File: src/rtl/ppu_pkg.sv
// Shared video-bus definitions: PPU modes, region bounds, OAM DMA constants
// and the address-decode helpers used by the arbiter and the DMA engine.
package ppu_pkg;

    typedef enum logic [1:0] {
        H_BLANK = 2'd0,
        V_BLANK = 2'd1,
        SCAN    = 2'd2,
        DRAW    = 2'd3
    } PPU_STATES_t;

    // Which requester's read is in flight on the video bus.
    typedef enum logic [1:0] {
        TAG_NONE = 2'd0,
        TAG_CPU  = 2'd1,
        TAG_PPU  = 2'd2
    } rd_tag_t;

    localparam logic [15:0] VRAM_BASE    = 16'h8000;
    localparam logic [15:0] VRAM_END     = 16'h9FFF;
    localparam logic [15:0] OAM_BASE     = 16'hFE00;
    localparam logic [15:0] OAM_END      = 16'hFE9F;
    localparam logic [15:0] DMA_REG_ADDR = 16'hFF46;
    localparam int unsigned DMA_LEN      = 160;

    function automatic logic in_vram(input logic [15:0] addr);
        return (addr >= VRAM_BASE) && (addr <= VRAM_END);
    endfunction

    function automatic logic in_oam(input logic [15:0] addr);
        return (addr >= OAM_BASE) && (addr <= OAM_END);
    endfunction

    function automatic logic vram_page(input logic [7:0] hi);
        return (hi >= VRAM_BASE[15:8]) && (hi <= VRAM_END[15:8]);
    endfunction

endpackage

File: src/rtl/oam_dma_engine.sv
// OAM DMA sequencer: alternates READ/WRITE for DMA_LEN bytes from {src_hi, idx}
// to OAM_BASE+idx. A trigger restarts the copy from idx 0 in any state.
module oam_dma_engine #(
    parameter int unsigned DMA_LEN  = ppu_pkg::DMA_LEN,
    parameter logic [15:0] OAM_BASE = ppu_pkg::OAM_BASE
) (
    input  logic        clk,
    input  logic        rst,
    input  logic        trig,
    input  logic [7:0]  trig_hi,
    input  logic [7:0]  vram_data,
    input  logic [7:0]  sys_data,
    output logic        active,
    output logic        vram_rd,
    output logic        sys_rd,
    output logic [15:0] src_addr,
    output logic        oam_wr,
    output logic [15:0] oam_addr,
    output logic [7:0]  oam_wdata
);
    import ppu_pkg::*;

    localparam logic [1:0] ST_IDLE  = 2'd0;
    localparam logic [1:0] ST_READ  = 2'd1;
    localparam logic [1:0] ST_WRITE = 2'd2;
    localparam logic [7:0] LAST_IDX = 8'(DMA_LEN - 1);

    logic [1:0] state_q, state_d;
    logic [7:0] src_hi_q, src_hi_d;
    logic [7:0] idx_q, idx_d;
    logic       src_vram;

    assign src_vram = vram_page(src_hi_q);

    always_comb begin
        state_d  = state_q;
        src_hi_d = src_hi_q;
        idx_d    = idx_q;
        case (state_q)
            ST_READ:  state_d = ST_WRITE;
            ST_WRITE: begin
                if (idx_q == LAST_IDX) begin
                    state_d = ST_IDLE;
                    idx_d   = '0;
                end else begin
                    state_d = ST_READ;
                    idx_d   = idx_q + 8'd1;
                end
            end
            default:  state_d = ST_IDLE;
        endcase
        // A trigger wins over whatever the sequencer was about to do.
        if (trig) begin
            state_d  = ST_READ;
            src_hi_d = trig_hi;
            idx_d    = '0;
        end
    end

    always_ff @(posedge clk) begin
        if (rst) begin
            state_q  <= ST_IDLE;
            src_hi_q <= '0;
            idx_q    <= '0;
        end else begin
            state_q  <= state_d;
            src_hi_q <= src_hi_d;
            idx_q    <= idx_d;
        end
    end

    always_comb begin
        active    = (state_q != ST_IDLE);
        vram_rd   = (state_q == ST_READ) && src_vram;
        sys_rd    = (state_q == ST_READ) && !src_vram;
        src_addr  = (state_q == ST_READ) ? {src_hi_q, idx_q} : '0;
        oam_wr    = (state_q == ST_WRITE);
        oam_addr  = oam_wr ? (OAM_BASE + {8'h00, idx_q}) : '0;
        oam_wdata = '0;
        if (oam_wr) begin
            oam_wdata = src_vram ? vram_data : sys_data;
        end
    end

endmodule

File: src/rtl/vram_oam_arbiter.sv
// Single-port video bus arbiter (DMA > PPU > CPU) with OAM DMA via FF46.
// Build macro: OAM_DMA_EN enables the DMA engine; without it FF46 is ignored.
module vram_oam_arbiter #(
    parameter int unsigned DMA_LEN  = 160,
    parameter logic [15:0] OAM_BASE = 16'hFE00
) (
    input  logic        clk,
    input  logic        rst,
    input  logic        lcd_en,
    input  logic [1:0]  ppu_mode,
    input  logic [15:0] cpu_addr,
    input  logic        cpu_rd,
    input  logic        cpu_wr,
    input  logic [7:0]  cpu_wdata,
    output logic [7:0]  cpu_rdata,
    input  logic        ppu_rd,
    input  logic [15:0] ppu_addr,
    output logic [7:0]  ppu_rdata,
    output logic [15:0] mem_addr,
    output logic        mem_rd,
    output logic        mem_wr,
    output logic [7:0]  mem_wdata,
    input  logic [7:0]  mem_rdata,
    output logic [15:0] dma_src_addr,
    output logic        dma_src_rd,
    input  logic [7:0]  dma_src_data,
    output logic        dma_active
);
    import ppu_pkg::*;

    PPU_STATES_t mode;
    logic        ppu_owns_vram, ppu_owns_oam;
    logic        dma_trig, dma_act;
    logic        dma_vram_rd, dma_sys_rd, dma_oam_wr;
    logic [15:0] dma_src_a, dma_oam_a;
    logic [7:0]  dma_wdata;
    logic        dma_bus, ppu_grant, cpu_grant;
    rd_tag_t     tag_q, tag_d;

    // With the feature compiled out the engine never leaves IDLE, so every
    // DMA output is constant zero and arbitration reduces to PPU > CPU.
`ifdef OAM_DMA_EN
    assign dma_trig = cpu_wr && (cpu_addr == DMA_REG_ADDR);
`else
    assign dma_trig = 1'b0;
`endif

    oam_dma_engine #(
        .DMA_LEN  (DMA_LEN),
        .OAM_BASE (OAM_BASE)
    ) u_dma (
        .clk       (clk),
        .rst       (rst),
        .trig      (dma_trig),
        .trig_hi   (cpu_wdata),
        .vram_data (mem_rdata),
        .sys_data  (dma_src_data),
        .active    (dma_act),
        .vram_rd   (dma_vram_rd),
        .sys_rd    (dma_sys_rd),
        .src_addr  (dma_src_a),
        .oam_wr    (dma_oam_wr),
        .oam_addr  (dma_oam_a),
        .oam_wdata (dma_wdata)
    );

    assign mode          = PPU_STATES_t'(ppu_mode);
    assign ppu_owns_vram = lcd_en && (mode == DRAW);
    assign ppu_owns_oam  = lcd_en && ((mode == SCAN) || (mode == DRAW));
    assign dma_active    = dma_act;
    assign dma_src_rd    = dma_sys_rd && !rst;
    assign dma_src_addr  = dma_src_rd ? dma_src_a : '0;

    always_comb begin
        dma_bus   = !rst && (dma_vram_rd || dma_oam_wr);
        ppu_grant = !rst && ppu_rd && !dma_bus &&
                    ((in_vram(ppu_addr) && ppu_owns_vram) ||
                     (in_oam(ppu_addr) && ppu_owns_oam && !dma_act));
        cpu_grant = !rst && (cpu_rd || cpu_wr) && !dma_bus && !ppu_grant &&
                    ((in_vram(cpu_addr) && !ppu_owns_vram) ||
                     (in_oam(cpu_addr) && !ppu_owns_oam && !dma_act));

        mem_addr  = '0;
        mem_rd    = 1'b0;
        mem_wr    = 1'b0;
        mem_wdata = '0;
        tag_d     = TAG_NONE;
        if (dma_bus && dma_oam_wr) begin
            mem_addr  = dma_oam_a;
            mem_wr    = 1'b1;
            mem_wdata = dma_wdata;
        end else if (dma_bus) begin
            mem_addr = dma_src_a;
            mem_rd   = 1'b1;
        end else if (ppu_grant) begin
            mem_addr = ppu_addr;
            mem_rd   = 1'b1;
            tag_d    = TAG_PPU;
        end else if (cpu_grant) begin
            mem_addr = cpu_addr;
            if (cpu_wr) begin
                mem_wr    = 1'b1;
                mem_wdata = cpu_wdata;
            end else begin
                mem_rd = 1'b1;
                tag_d  = TAG_CPU;
            end
        end
    end

    always_ff @(posedge clk) begin
        if (rst) begin
            tag_q <= TAG_NONE;
        end else begin
            tag_q <= tag_d;
        end
    end

    assign cpu_rdata = (tag_q == TAG_CPU) ? mem_rdata : 8'hFF;
    assign ppu_rdata = (tag_q == TAG_PPU) ? mem_rdata : 8'hFF;

endmodule

File: config.mk
export PLATFORM = asap7
export DESIGN_NAME = vram_oam_arbiter
export DESIGN_NICKNAME = d
export VERILOG_FILES = /design/src/rtl/ppu_pkg.sv /design/src/rtl/oam_dma_engine.sv /design/src/rtl/vram_oam_arbiter.sv
export SDC_FILE = /design/constraint.sdc
export NUM_CORES = 1
export LEC_CHECK = 0
export ABC_AREA = 1
export BUFFER_PORTS_ARGS = -buffer_cell BUFx3_ASAP7_75t_R
export CAP_MARGIN = 40
export CORE_UTILIZATION = 40
export CORNER = BC
export DETAILED_ROUTE_END_ITERATION = 10
export HOLD_SLACK_MARGIN = 2.0
export PLACE_DENSITY = 0.76
export SYNTH_ARGS = -nofsm -noshare
export SYNTH_HDL_FRONTEND = slang
export SYNTH_SLANG_ARGS = --single-unit
File: constraint.sdc
# times in ps, capacitances in fF
create_clock -name clk -period 340 [get_ports clk]
set_input_delay 68 -clock clk [delete_from_list [all_inputs] [get_ports clk]]
set_output_delay 68 -clock clk [all_outputs]
set_load 2 [all_outputs]
=== Word-level counts from Yosys, hierarchy flattened ===
Index checks and enable logic that the tools add are counted.

* Register bits after elaboration: 12
* Bits of input ports: 64
* Output and inout bits: 60
* Word-level logic and storage cells: 88

* Add/subtract/negate cells: 2
* $lt $le $gt $ge: 8
* Equality and inequality tests: 7
* Mux-type cells: 31
* Bitwise logic cells: 1
* Reduce and logical (&&, ||, !) cells: 35

{| class="wikitable"
|+ Operator list
! cell !! number
|-
| 2-to-1 mux 16 bit || 6
|-
| 2-to-1 mux 8 bit || 10
|-
| greater-or-equal comparator 16 bit, second input constant || 4
|-
| less-or-equal comparator 16 bit, second input constant || 4
|-
| logical AND 1 bit || 22
|-
| 2-to-1 mux 1 bit || 13
|-
| adder 10 x 9 -> 11 bit, first input constant || 1
|-
| adder 8 x 1 -> 8 bit, second input constant || 1
|-
| equality test 2 bit, second input constant || 4
|-
| equality test 8 bit, second input constant || 1
|-
| zero test 1 bit || 6
|-
| OR reduction 5 bit || 1
|-
| equality test 2 x 1 -> 1 bit, second input constant || 2
|-
| logical OR 1 bit || 4
|-
| one-hot mux 2 bit (2 select lines) || 1
|-
| OR reduction 3 bit || 1
|-
| 2-to-1 mux 2 bit || 1
|-
| nonzero test 2 bit || 1
|-
| inverter 1 bit || 1
|}

=== Logic depth before layout (Yosys ltp) ===
Gate-level depths: netlist (run 1).

* Word-level depth: 14
* Depth in mapped cells: 10
* Gate-level depth less buffers: 8

=== Cells and area by module ===
From an unflattened synthesis (run 1), not the netlist that was laid out.

* Cells, all modules: 386
* Area total of the unflattened synthesis: 39.235 sq um

{| class="wikitable"
|+ Modules (own cells, without submodules)
! module !! instances !! cells an instance !! area an instance (sq um)
|-
| vram_oam_arbiter || 1 || 225 || 21.214
|-
| oam_dma_engine || 1 || 161 || 18.021
|}

=== Worst setup path before layout (run 1) ===
OpenSTA, ideal clock, no wires.

* Path type: input -> output
* Start: input port ppu_addr[8]
* End: output port mem_addr[14]
* Arrival time: 202.5 ps
* Required time: 272.0 ps
* Setup slack: 69.5 ps
* Stages on the path: 10
* Path buffers: 2
* Path through: INVx1 -> NAND2x1 -> NOR2x1 -> NAND2x1 -> OAI21x1 -> NAND2x2 -> NAND2x2 -> BUFx12f -> OAI21x1 -> BUFx2

* Word-level cells in the longest chain between the ends: 13
* Elaborated cells on any way between the ends: 18

{| class="wikitable"
|+ Ends and longest elaborated chain
! item !! line !! source
|-
| from (decl) || vram_oam_arbiter.sv:17 || <nowiki>input logic [15:0] ppu_addr,</nowiki>
|-
| greater-or-equal comparator 16 bit / less-or-equal comparator 16 bit (equally long branches) || ppu_pkg.sv:31 || <nowiki>return (addr >= OAM_BASE) && (addr <= OAM_END);</nowiki>
|-
| logical AND 1 bit || ppu_pkg.sv:31 ||
|-
| logical AND 1 bit (2 in a row) || vram_oam_arbiter.sv:78 || <nowiki>(in_oam(ppu_addr) && ppu_owns_oam && !dma_act));</nowiki>
|-
| logical OR 1 bit (*) || vram_oam_arbiter.sv:77 || <nowiki>((in_vram(ppu_addr) && ppu_owns_vram) ||</nowiki>
|-
| logical AND 1 bit (*) || vram_oam_arbiter.sv:76 || <nowiki>ppu_grant = !rst && ppu_rd && !dma_bus &&</nowiki>
|-
| zero test 1 bit || vram_oam_arbiter.sv:79 || <nowiki>cpu_grant = !rst && (cpu_rd || cpu_wr) && !dma_bus && !ppu_grant &&</nowiki>
|-
| logical AND 1 bit (2 in a row) || vram_oam_arbiter.sv:79 ||
|-
| 2-to-1 mux 16 bit || vram_oam_arbiter.sv:99 || <nowiki>end else if (cpu_grant) begin</nowiki>
|-
| 2-to-1 mux 16 bit (*) || vram_oam_arbiter.sv:95 || <nowiki>end else if (ppu_grant) begin</nowiki>
|-
| 2-to-1 mux 16 bit (*) || vram_oam_arbiter.sv:92 || <nowiki>end else if (dma_bus) begin</nowiki>
|-
| 2-to-1 mux 16 bit (*) || vram_oam_arbiter.sv:88 || <nowiki>if (dma_bus && dma_oam_wr) begin</nowiki>
|-
| to (decl) || vram_oam_arbiter.sv:19 || <nowiki>output logic [15:0] mem_addr,</nowiki>
|}

Every way passes the cells marked *; elsewhere a longest branch is shown, timed or not.

=== Final worst setup path (run 1) ===
* Start: input port rst
* End: output port mem_addr[8]

* Word-level cells in the longest chain between the ends: 12
* Elaborated cells on any way between the ends: 16

{| class="wikitable"
|+ Ends and longest elaborated chain
! item !! line !! source
|-
| from (decl) || vram_oam_arbiter.sv:8 || <nowiki>input logic rst,</nowiki>
|-
| zero test 1 bit (*) || vram_oam_arbiter.sv:75, vram_oam_arbiter.sv:76, vram_oam_arbiter.sv:79 ||
|-
| logical AND 1 bit || vram_oam_arbiter.sv:75 || <nowiki>dma_bus = !rst && (dma_vram_rd || dma_oam_wr);</nowiki>
|-
| zero test 1 bit || vram_oam_arbiter.sv:76, vram_oam_arbiter.sv:79 ||
|-
| logical AND 1 bit (2 in a row) || vram_oam_arbiter.sv:76 ||
|-
| zero test 1 bit || vram_oam_arbiter.sv:79 ||
|-
| logical AND 1 bit (2 in a row) || vram_oam_arbiter.sv:79 ||
|-
| 2-to-1 mux 16 bit || vram_oam_arbiter.sv:99 ||
|-
| 2-to-1 mux 16 bit || vram_oam_arbiter.sv:95 ||
|-
| 2-to-1 mux 16 bit || vram_oam_arbiter.sv:92 ||
|-
| 2-to-1 mux 16 bit (*) || vram_oam_arbiter.sv:88 ||
|}

Marks and branches as above.

==> key figures, run 1 <==
Global routing
  – First-pass GRT wire length: between 900 and 1000 um
  – Vias in the first global route: 2265
  – GRT Residual Overflow: 0
  – All-Layer GR Usage: under 10%
  – Largest net degree at the start of global routing: 18

Worst setup path
  – CP arrival: 239 ps
  – CP Max Fanout: 17
  – CP Data Required Time: ~270 ps
  – Crit. Startpoint: rst
  – WS Path Type: in2out
  – Flop2flop setup slack: between 100 and 150 ps
  – Kind of start point of the critical path: input pin
  – Crit. End Element: output port
  – RR Startpoint: u_dma.state_q[1]

Clocking
  – TritonCTS clock tree: done
  – H-tree depth: 1
  – Hold buffers post-CTS: 0
  – CTS max path bufs: 2
  – Clk pin slew, worst setup/hold paths: between 15 and 20 ps
  – Clock root cell: BUFx2
  – Clock Latency Late Sink: 30 ps
  – Post-CTS Setup Repair Bufs: 0
  – CTS Buf Count: 3
  – Resized Gates After CTS: 0
  – CTS Sinks: 12

Floorplan
  – Rows: 27
  – Die ar.: 91.5 sq um
  – Core Area: 54.7 sq um
  – Die Span Y: 9.57 um
  – Initial Util: 41.9%
  – DIE WIDTH: 9.57 um
  – I/O pins: ~120

Logic synthesis
  – Post-synthesis xor/xnor area fraction: 0%
  – Post-Synthesis Cells: 231
  – Largest family of logic cells by synthesized area: simple AND/OR/NAND/NOR gates
  – Register area share after synthesis: between 10% and 20%
  – Register bit total from synthesis: 12
  – Netlist cell types: 26
  – Syn Std Cell Area: 22.9 sq um
  – Synthesized area per cell: between 0.09 and 0.1 sq um
  – YS warnings: 1
  – Compound-Gate Fraction of Synth Area: between 20% and 30%
  – Post-synthesis simple-gate area fraction: between 40% and 50%
  – Adder-cell area share of the yosys netlist: 0%

Hold path
  – Hold WC Path Type: reg2reg
  – HP Start: u_dma.idx_q[6]

Power
  – Sw Share: between 30% and 40%
  – Cell Int Power: slightly above 90 uW
  – P_leak: ~0.025 uW
  – Clk pwr share: 21.7%
  – Sequential power share: between 30% and 40%
  – Cell Pwr Density: 4060 nW/um^2
  – VDD IR max: 931 uV
  – Switch Pwr: 44.2 uW
  – Gate power share: about two fifths

Placed design
  – Placed cell count: slightly below 400
  – Placer Congestion: slightly above 0.5
  – HPWL after DPL: ~530 um
  – Buffers on Ports: 115

Final layout
  – Filler cells: 333
  – Most frequent cells in the layout: 115 x BUFx3, 48 x INVx1, 41 x NAND2x1
  – Fin cells: just under 400
  – Syn-to-layout area delta: 47.2%
  – Antenna diode count: 0
  – Nets: about 410
  – Ratio of cells with drive above 1 in the final layout: between 40% and 50%
  – Most common cell after layout, fill and taps aside: BUFx3

Detailed routing
  – Drt pass-1 iters: 2
  – Remaining DRCs: 0
  – Vias/cell: 5.54
  – Antenna-violating nets left: 0
  – DR iter-0 viols: 12
  – WL M3: 257 um
  – WL per Instance: about 1.5 um
  – M4 wire length: 115 um
  – Vias: around 2200
  – DRT M2 WL: around 190 um
  – Routed WL: roughly 600 um

Timing
  – Final hold violation count: 0
  – Final hold slack: roughly 48 ps
  – Slew at the pin closest to its max-slew limit: between 60 and 70 ps
  – Worst slew margin: roughly four fifths
  – Layout Skew: approximately 1.8 ps
  – RSZ-0062 raised after global routing: false
  – Final setup fails: 0
  – Setup TNS: 0 ps
  – Min Tclk post-route: 307 ps
  – Tcrit/Tclk final: about nine tenths
  – Max-slew violation count: 0
  – Max Freq: about 3.3 GHz

Outcome
  – Outcome: finished, final reports clean

Flow run
  – Max-cap violations: 0
registers in the layout (all words and copies together) (netlist names):
register and cells:
u_dma.idx_q 8, u_dma.state_q 2, tag_q 2
final timing paths:
check,cells past startpoint,endpoint
max,10,mem_addr[8]
min,2,u_dma.idx_q[6]
max reg2reg,5,u_dma.idx_q[5]
min reg2reg,2,u_dma.idx_q[6]
Yosys cell counts (all sizes together):
master	count	share of area, %
AND3	17	6.5
BUF	16	6.6
TIELO	1	0.19
NAND2	44	18
DFFHQN	12	15
NAND3	5	4.6
OAI21	28	14
AOI21	17	8.7
AND2	12	4.8
OR3	1	0.38
NOR2	15	6.0
AND4	2	0.89
OA21	2	0.89
INV	52	10
OR2	1	0.38
OAI22	1	0.64
AO21	5	1.9
cell families after synthesis:
| kind of cell | after synthesis |
|---|---|
| AND/OR/NAND/NOR | 97 |
| buffers and inverters | 68 |
| AO/OA/AOI/OAI | 53 |
| flip-flops | 12 |
| other | 1 |
final cells by class:
cell class | instances | area [sq um] | share of cell area (%)
multi-input cells | 150 | 15.5 | 45.9
well taps | 54 | 1.57 | 4.67
tie cells | 8 | 0.350 | 1.04
repair buffers | 116 | 10.2 | 30.3
clock buffers | 3 | 0.219 | 0.649
inverters | 52 | 2.39 | 7.09
flip-flops and latches | 12 | 3.50 | 10.4
critical path, stage by stage:
cell and delay [ps]:
BUFx3 15, INVx3 18, OAI21x1 20, INVx2 12, NAND3x2 12, INVx5 7
NAND2x2 11, NAND2x2 34, OAI22x1 17, BUFx3 18
through the flow:
stage	setup slack (ps)	utilization, %	total power (uW)	cell area [sq um]
finish	33.3	61.6	137	33.7
global route	25.6	61.6	141	33.7
CTS	35.1	61.6	138	33.7
detailed placement	35.2	61.2	109	33.5
global placement	37.6	61.2	109	33.5
floorplan	69.5	-	80.0	23.2
power groups by stage:
stage               sequential, uW  clock [uW]  combinational [uW]
detailed placement            55.2           0                54.0
finish                        53.3        29.8                53.9
global route                  53.2        31.4                56.1
floorplan                     55.2           0                24.8
global placement              55.2           0                53.7
CTS                           53.3        30.1                54.1
metal layers:
| layer | share of wire [%] | track usage, % | vias to the layer above |
|---|---|---|---|
| M1 | - | - | 915 |
| M2 | 31 | 15.6 | 1047 |
| M3 | 43 | 15.4 | 173 |
| M6 | 0 | 0 | 0 |
| M4 | 19 | 5.88 | 54 |
| M5 | 5.9 | 2.64 | 0 |
| M7 | 0 | 0 | - |
Power figures use the tool's default switching activity.
==> run 2: changes to the inputs <==
--- a/config.mk
+++ b/config.mk
@@ -13,6 +13,7 @@
 export DETAILED_ROUTE_END_ITERATION = 10
 export HOLD_SLACK_MARGIN = 2.0
 export PLACE_DENSITY = 0.76
+export SETUP_SLACK_MARGIN = 50.0
 export SYNTH_ARGS = -nofsm -noshare
 export SYNTH_HDL_FRONTEND = slang
 export SYNTH_SLANG_ARGS = --single-unit
==> run 2 against run 1 <==
Effect of this change:
- non-clock buffer count rose by 14
- largest cell class unchanged
- clock skew fell by 0.14 ps
- maximum frequency rose by 7.7%
- first-iteration DRC count rose to 2.7 times the previous value
- routed wire length rose by 4.3%
- critical path type is now reg2out
- setup slack improved by 22 ps
==> key figures, run 2 (synthesized netlist as in run 1, its figures left out) <==
Worst setup path
  – Kind of start point of the critical path: flip-flop
  – Cell mode on critical path: NAND2x2
  – CP Data Required Time: 272 ps (about the same)
  – Top delay family on crit path: simple AND/OR/NAND/NOR gates
  – CP arrival: 217 ps (-22 ps)
  – CP bufs+invs: 3 (-2)
  – Crit. End Element: output port
  – CP Max Fanout: 8 (-9)
  – Slowest cell delay on critical path: 42 ps (+8 ps)
  – WS Path Type: reg2out
  – Crit-path slowest cell: DFFHQNx1
  – CP cell instances: BUFx3, NAND2x2, NOR2x2, NAND2x1, OAI21x1, NAND2x2, NAND2x2, BUFx6f, OAI21x1, BUFx3

Floorplan
  – Die Span Y: 9.57 um (unchanged)
  – Initial Util: 41.9% (unchanged)
  – I/O pins: 124 (unchanged)
  – DIE WIDTH: 9.57 um (unchanged)
  – Rows: 27 (unchanged)
  – Core Area: 54.7 sq um (unchanged)
  – Die ar.: 91.5 sq um (unchanged)

Placed design
  – Placer Congestion: 0.514 (unchanged)
  – HPWL after DPL: 530 um (unchanged)
  – Placed cell count: 392 (unchanged)
  – Buffers on Ports: 115 (unchanged)

Power
  – Cell Pwr Density: 3980 nW/um^2 (-2.0%)
  – P_leak: 0.0272 uW (+8.4%)
  – Design Power: 140 uW (+2.6%)
  – VDD IR max: 920 uV (-1.2%)

Detailed routing
  – WL per Instance: 1.52 um (+0.53%)
  – Drt pass-1 iters: 2 (unchanged)
  – Vias: 2302 (+5.2%)
  – DR iter-0 viols: 32 (+20)
  – Routed WL: 624 um (+4.3%)
  – Antenna-violating nets left: 0 (unchanged)
  – Remaining DRCs: 0 (unchanged)
  – Vias/cell: 5.61 (+1.3%)

Final layout
  – Filler cells: 321 (-3.6%)
  – Number of flip-flops in the largest register: 8 (unchanged)
  – Fin cells: 410 (+3.8%)
  – Ratio of cells with drive above 1 in the final layout: 44.7% (+2.4 points)
  – Largest regs: u_dma.idx_q (8), tag_q (2), u_dma.state_q (2)
  – Antenna diode count: 0 (unchanged)
  – Sequential standard cell area: 3.51 sq um (+0.42%)
  – Most common cell after layout, fill and taps aside: BUFx3
  – Syn-to-layout area delta: 54.0%
  – Nets: 422 (+3.7%)
  – Multi-input logic area: 15.6 sq um (+1.0%)
  – Most frequent cells in the layout: 127 x BUFx3, 48 x INVx1, 41 x NAND2x1
  – Top reg by flops: u_dma.idx_q

Timing
  – Setup TNS: 0 ps (unchanged)
  – Final hold slack: 47.5 ps (+0.00450 ps)
  – Tcrit/Tclk final: 83.7% (-6.5 points)
  – Max Freq: 3.51 GHz (+7.7%)
  – Final setup fails: 0 (unchanged)
  – Final hold violation count: 0 (unchanged)
  – Max-slew violation count: 0 (unchanged)
  – RSZ-0062 raised after global routing: true
  – Slew at the pin closest to its max-slew limit: 62.2 ps (-4.39 ps)
  – Min Tclk post-route: 285 ps (-22.0 ps)
  – Layout Skew: 1.62 ps (-0.140 ps)
  – Worst slew margin: 80.6% (+1.4 points)

Clocking
  – Clock Latency Late Sink: 30 ps (about the same)
  – Hold buffers post-CTS: 0 (unchanged)
  – CTS max path bufs: 2 (unchanged)
  – Clk pin slew, worst setup/hold paths: 17 ps (about the same)
  – TritonCTS clock tree: done
  – CTS Buf Count: 3 (unchanged)
  – H-tree depth: 1 (unchanged)
  – CTS Sinks: 12 (unchanged)
  – Clock root cell: BUFx2

Hold path
  – Hold WC Path Type: reg2reg

Global routing
  – First-pass GRT wire length: 962 um (+1.2%)
  – Vias in the first global route: 2294 (+1.3%)
  – GRT Residual Overflow: 0 (unchanged)
  – Largest net degree at the start of global routing: 18 (unchanged)
  – All-Layer GR Usage: 8.18% (+0.10 points)

Outcome
  – Outcome: finished, final reports clean

Flow run
  – Max-cap violations: 0 (unchanged)
-- run 2: per-layer routing --
metal	GRT usage [%]	wire length [um]
M4	5.74	117
M7	0	0
M6	0	0
M5	2.64	35
M3	15.7	273
M2	16.0	197
-- run 2: what timing repair did --
action	4_1_cts	5_1_grt
gates cloned	0	1
pin swaps	1	7
resized for setup	1	3
endpoints found under the setup margin	22	24
setup buffers	5	9
-- run 2: stage by stage --
stage | cell area (sq um) | setup slack, ps | util [%]
4_1_cts | 34.3 | 50.1 | 62.6
6_report | 35.3 | 55.3 | 64.5
3_3_place_gp | 33.5 | 37.6 | 61.2
2_1_floorplan | 23.2 | 69.5 | -
3_5_place_dp | 33.5 | 35.2 | 61.2
5_1_grt | 35.3 | 47.2 | 64.5
-- run 2: worst reg2reg max path, stage delays in order, from the launching register on --
cell,delay [ps]
DFFHQNx2,51
BUFx3,19
NOR2x1,29
AND2x2,32
AND2x2,21
NAND2x1,12
AND4x1,23
-- run 2: power by group --
group	switching (uW)	total [uW]	internal [uW]	leakage, uW
Sequential	0.0608	53.3	53.2	0.00203
Combinational	27.4	57.3	29.9	0.0250
Clock	17.9	29.8	12.0	0.000130
-- run 2: layout make-up --
class                      count  share of cell area (%)
multi-input combinational    151                    44.3
timing repair buffer         130                    32.7
sequential                    12                    9.96
inverter                      52                    6.90
tap                           54                    4.46
tie                            8                   0.992
clock buffer                   3                   0.620
-- run 2: worst paths after layout --
check | start | slack, ps | depth (start not counted) | to
max | u_dma.state_q[0] | 55 | 10 | mem_addr[3]
min | u_dma.idx_q[6] | 48 | 2 | u_dma.idx_q[6]
max reg2reg | u_dma.state_q[1] | 146 | 6 | u_dma.idx_q[5]
min reg2reg | u_dma.idx_q[6] | 48 | 2 | u_dma.idx_q[6]
==> run 3: changes to the inputs <==
==> constraint.sdc (replaced) <==
# times in ps, capacitances in fF
create_clock -name clk -period 280 [get_ports clk]
set_input_delay 56 -clock clk [delete_from_list [all_inputs] [get_ports clk]]
set_output_delay 56 -clock clk [all_outputs]
set_load 2 [all_outputs]
==> run 3 against run 2 <==
Effect of this change:
- non-clock buffer count increased by 1
- clock power increased by 55%
- critical path type unchanged
- flip-flop and latch count unchanged
- hold slack got worse by 9.4 ps
- first-iteration DRC count decreased by 9.4%
- via count decreased by 1.6%
- critical path depth decreased by 1
- cell area increased by 0.58%
- routed wire length decreased by 0.32%
- largest cell class unchanged
==> key figures, run 3 (synthesized netlist as in run 1, its figures left out) <==
Outcome
  – Outcome: finished, final reports clean

Final layout
  – Fin util: 64.8% (+0.37 points)
  – Top reg by flops: u_dma.idx_q
  – Ratio of cells with drive above 1 in the final layout: 45.3% (+0.59 points)
  – Multi-input logic area: 15.6 sq um (about the same)
  – Sequential standard cell area: 3.51 sq um (unchanged)
  – Most common cell after layout, fill and taps aside: BUFx3
  – Most frequent cells in the layout: 128 x BUFx3, 48 x INVx1, 41 x NAND2x1
  – Filler cells: 334 (+4.0%)
  – Number of flip-flops in the largest register: 8 (unchanged)
  – Largest regs: u_dma.idx_q (8), tag_q (2), u_dma.state_q (2)
  – Syn-to-layout area delta: 54.9%
  – Fin cells: 412 (+0.49%)
  – Nets: 423 (+0.24%)
  – Finished Cell Area: 35.5 sq um (+0.58%)
  – Antenna diode count: 0 (unchanged)

Clocking
  – TritonCTS clock tree: done
  – Clk pin slew, worst setup/hold paths: 18 ps (about the same)
  – CTS Buf Count: 3 (unchanged)
  – Hold buffers post-CTS: 0 (unchanged)
  – Clock root cell: BUFx2
  – Clock Latency Late Sink: 31 ps (about the same)
  – H-tree depth: 1 (unchanged)
  – CTS max path bufs: 2 (unchanged)
  – CTS Sinks: 12 (unchanged)

Detailed routing
  – Antenna-violating nets left: 0 (unchanged)
  – Routed WL: 622 um (-0.32%)
  – Vias/cell: 5.50 (-2.1%)
  – Vias: 2265 (-1.6%)
  – DR iter-0 viols: 29 (-9.4%)
  – Drt pass-1 iters: 2 (unchanged)
  – Remaining DRCs: 0 (unchanged)
  – WL per Instance: 1.51 um (-0.80%)

Floorplan
  – Initial Util: 41.9% (unchanged)
  – Die Span Y: 9.57 um (unchanged)
  – Die ar.: 91.5 sq um (unchanged)
  – I/O pins: 124 (unchanged)
  – DIE WIDTH: 9.57 um (unchanged)
  – Core Area: 54.7 sq um (unchanged)
  – Rows: 27 (unchanged)

Global routing
  – Vias in the first global route: 2300 (+0.26%)
  – First-pass GRT wire length: 999 um (+3.8%)
  – Largest net degree at the start of global routing: 17 (-1)
  – All-Layer GR Usage: 8.48% (+0.29 points)
  – GRT Residual Overflow: 0 (unchanged)

Placed design
  – Placed cell count: 395 (+0.77%)
  – Placer Congestion: 0.515 (+0.16%)
  – Buffers on Ports: 115 (unchanged)
  – Dpl ws: 13.1 ps (-22.1 ps)
  – Post-DP Area: 33.7 sq um (+0.70%)
  – HPWL after DPL: 537 um (+1.2%)

Timing
  – Final setup fails: 0 (unchanged)
  – Tcrit/Tclk final: a little under 100%
  – Layout Skew: 2.12 ps (+0.499 ps)
  – RSZ-0062 raised after global routing: true
  – Max Freq: approximately 3.7 GHz
  – Setup TNS: 0 ps (unchanged)
  – Max-slew violation count: 0 (unchanged)
  – Final hold violation count: 0 (unchanged)
  – Min Tclk post-route: ~270 ps
  – Fin worst setup slack: 8.09 ps (-47.2 ps)
  – Slew at the pin closest to its max-slew limit: 61.1 ps (-1.06 ps)
  – Worst slew margin: 80.9% (+0.33 points)

Power
  – VDD IR max: 1300 uV (+41%)
  – Cell Pwr Density: 5040 nW/um^2 (+26%)
  – P_leak: 0.0275 uW (+1.2%)

Flow run
  – Max-cap violations: 0 (unchanged)

Worst setup path
  – Flop2flop setup slack: 90 ps (-56 ps)
  – CP arrival: 216 ps (about the same)
  – CP Data Required Time: 224 ps (-48 ps)
  – CP Max Fanout: 7 (-1)
  – Kind of start point of the critical path: flip-flop
  – WS Path Type: reg2out
  – Crit. End Element: output port
  – RR Startpoint: u_dma.state_q[1]
  – Crit. Startpoint: u_dma.state_q[0]

Hold path
  – Hold WC Path Type: in2reg
  – HP Start: cpu_wr
run 3: timing repair:
item,CTS,global route
resized for setup,6,1
setup endpoints to repair,26,33
cloned,2,0
setup buffers,7,4
pin swaps,23,6
run 3: final cells by class:
| type | count | area share [%] |
|---|---|---|
| Inverter | 52 | 6.82 |
| Tie cell | 8 | 0.986 |
| Timing Repair Buffer | 131 | 32.8 |
| Multi-Input combinational cell | 151 | 44.1 |
| Clock buffer | 4 | 0.945 |
| Sequential cell | 12 | 9.91 |
| Tap cell | 54 | 4.44 |
run 3: routing by layer:
metal,track usage (%),vias to the layer above,wire [um]
M7,0,-,0
M6,0,0,0
M5,3.31,0,45
M4,5.51,51,106
M3,15.4,162,252
M2,17.3,1102,217
M1,-,950,-
run 3: critical path, stage by stage (launching register included):
cell	delay [ps]
DFFHQNx1	43
BUFx3	18
NAND2x2	11
NOR2x1	12
NAND3x1	13
AOI21x1	22
NAND2x2	19
BUFx6f	18
OAI22x1	10
BUFx3	15
run 3: stage by stage:
stage	hold WS (ps)	power (uW)
floorplan	45.0	97.2
detailed placement	46.9	133
global route	37.7	184
CTS	37.1	179
global placement	46.7	133
finish	38.1	179
run 3: path summary, 6_finish.rpt:
check / end / depth (start not counted)
max: mem_addr[8] / 9
min: tag_q[0] / 2
max reg2reg: u_dma.idx_q[6] / 8
min reg2reg: u_dma.idx_q[6] / 2
run 3: report_power, final:
| group | total [uW] | switching [uW] | internal, uW |
|---|---|---|---|
| clock network | 46.2 | 23.2 | 23.0 |
| registers | 64.6 | 0.0763 | 64.5 |
| logic | 67.9 | 32.7 | 35.2 |
| total | 179 | 55.9 | 123 |
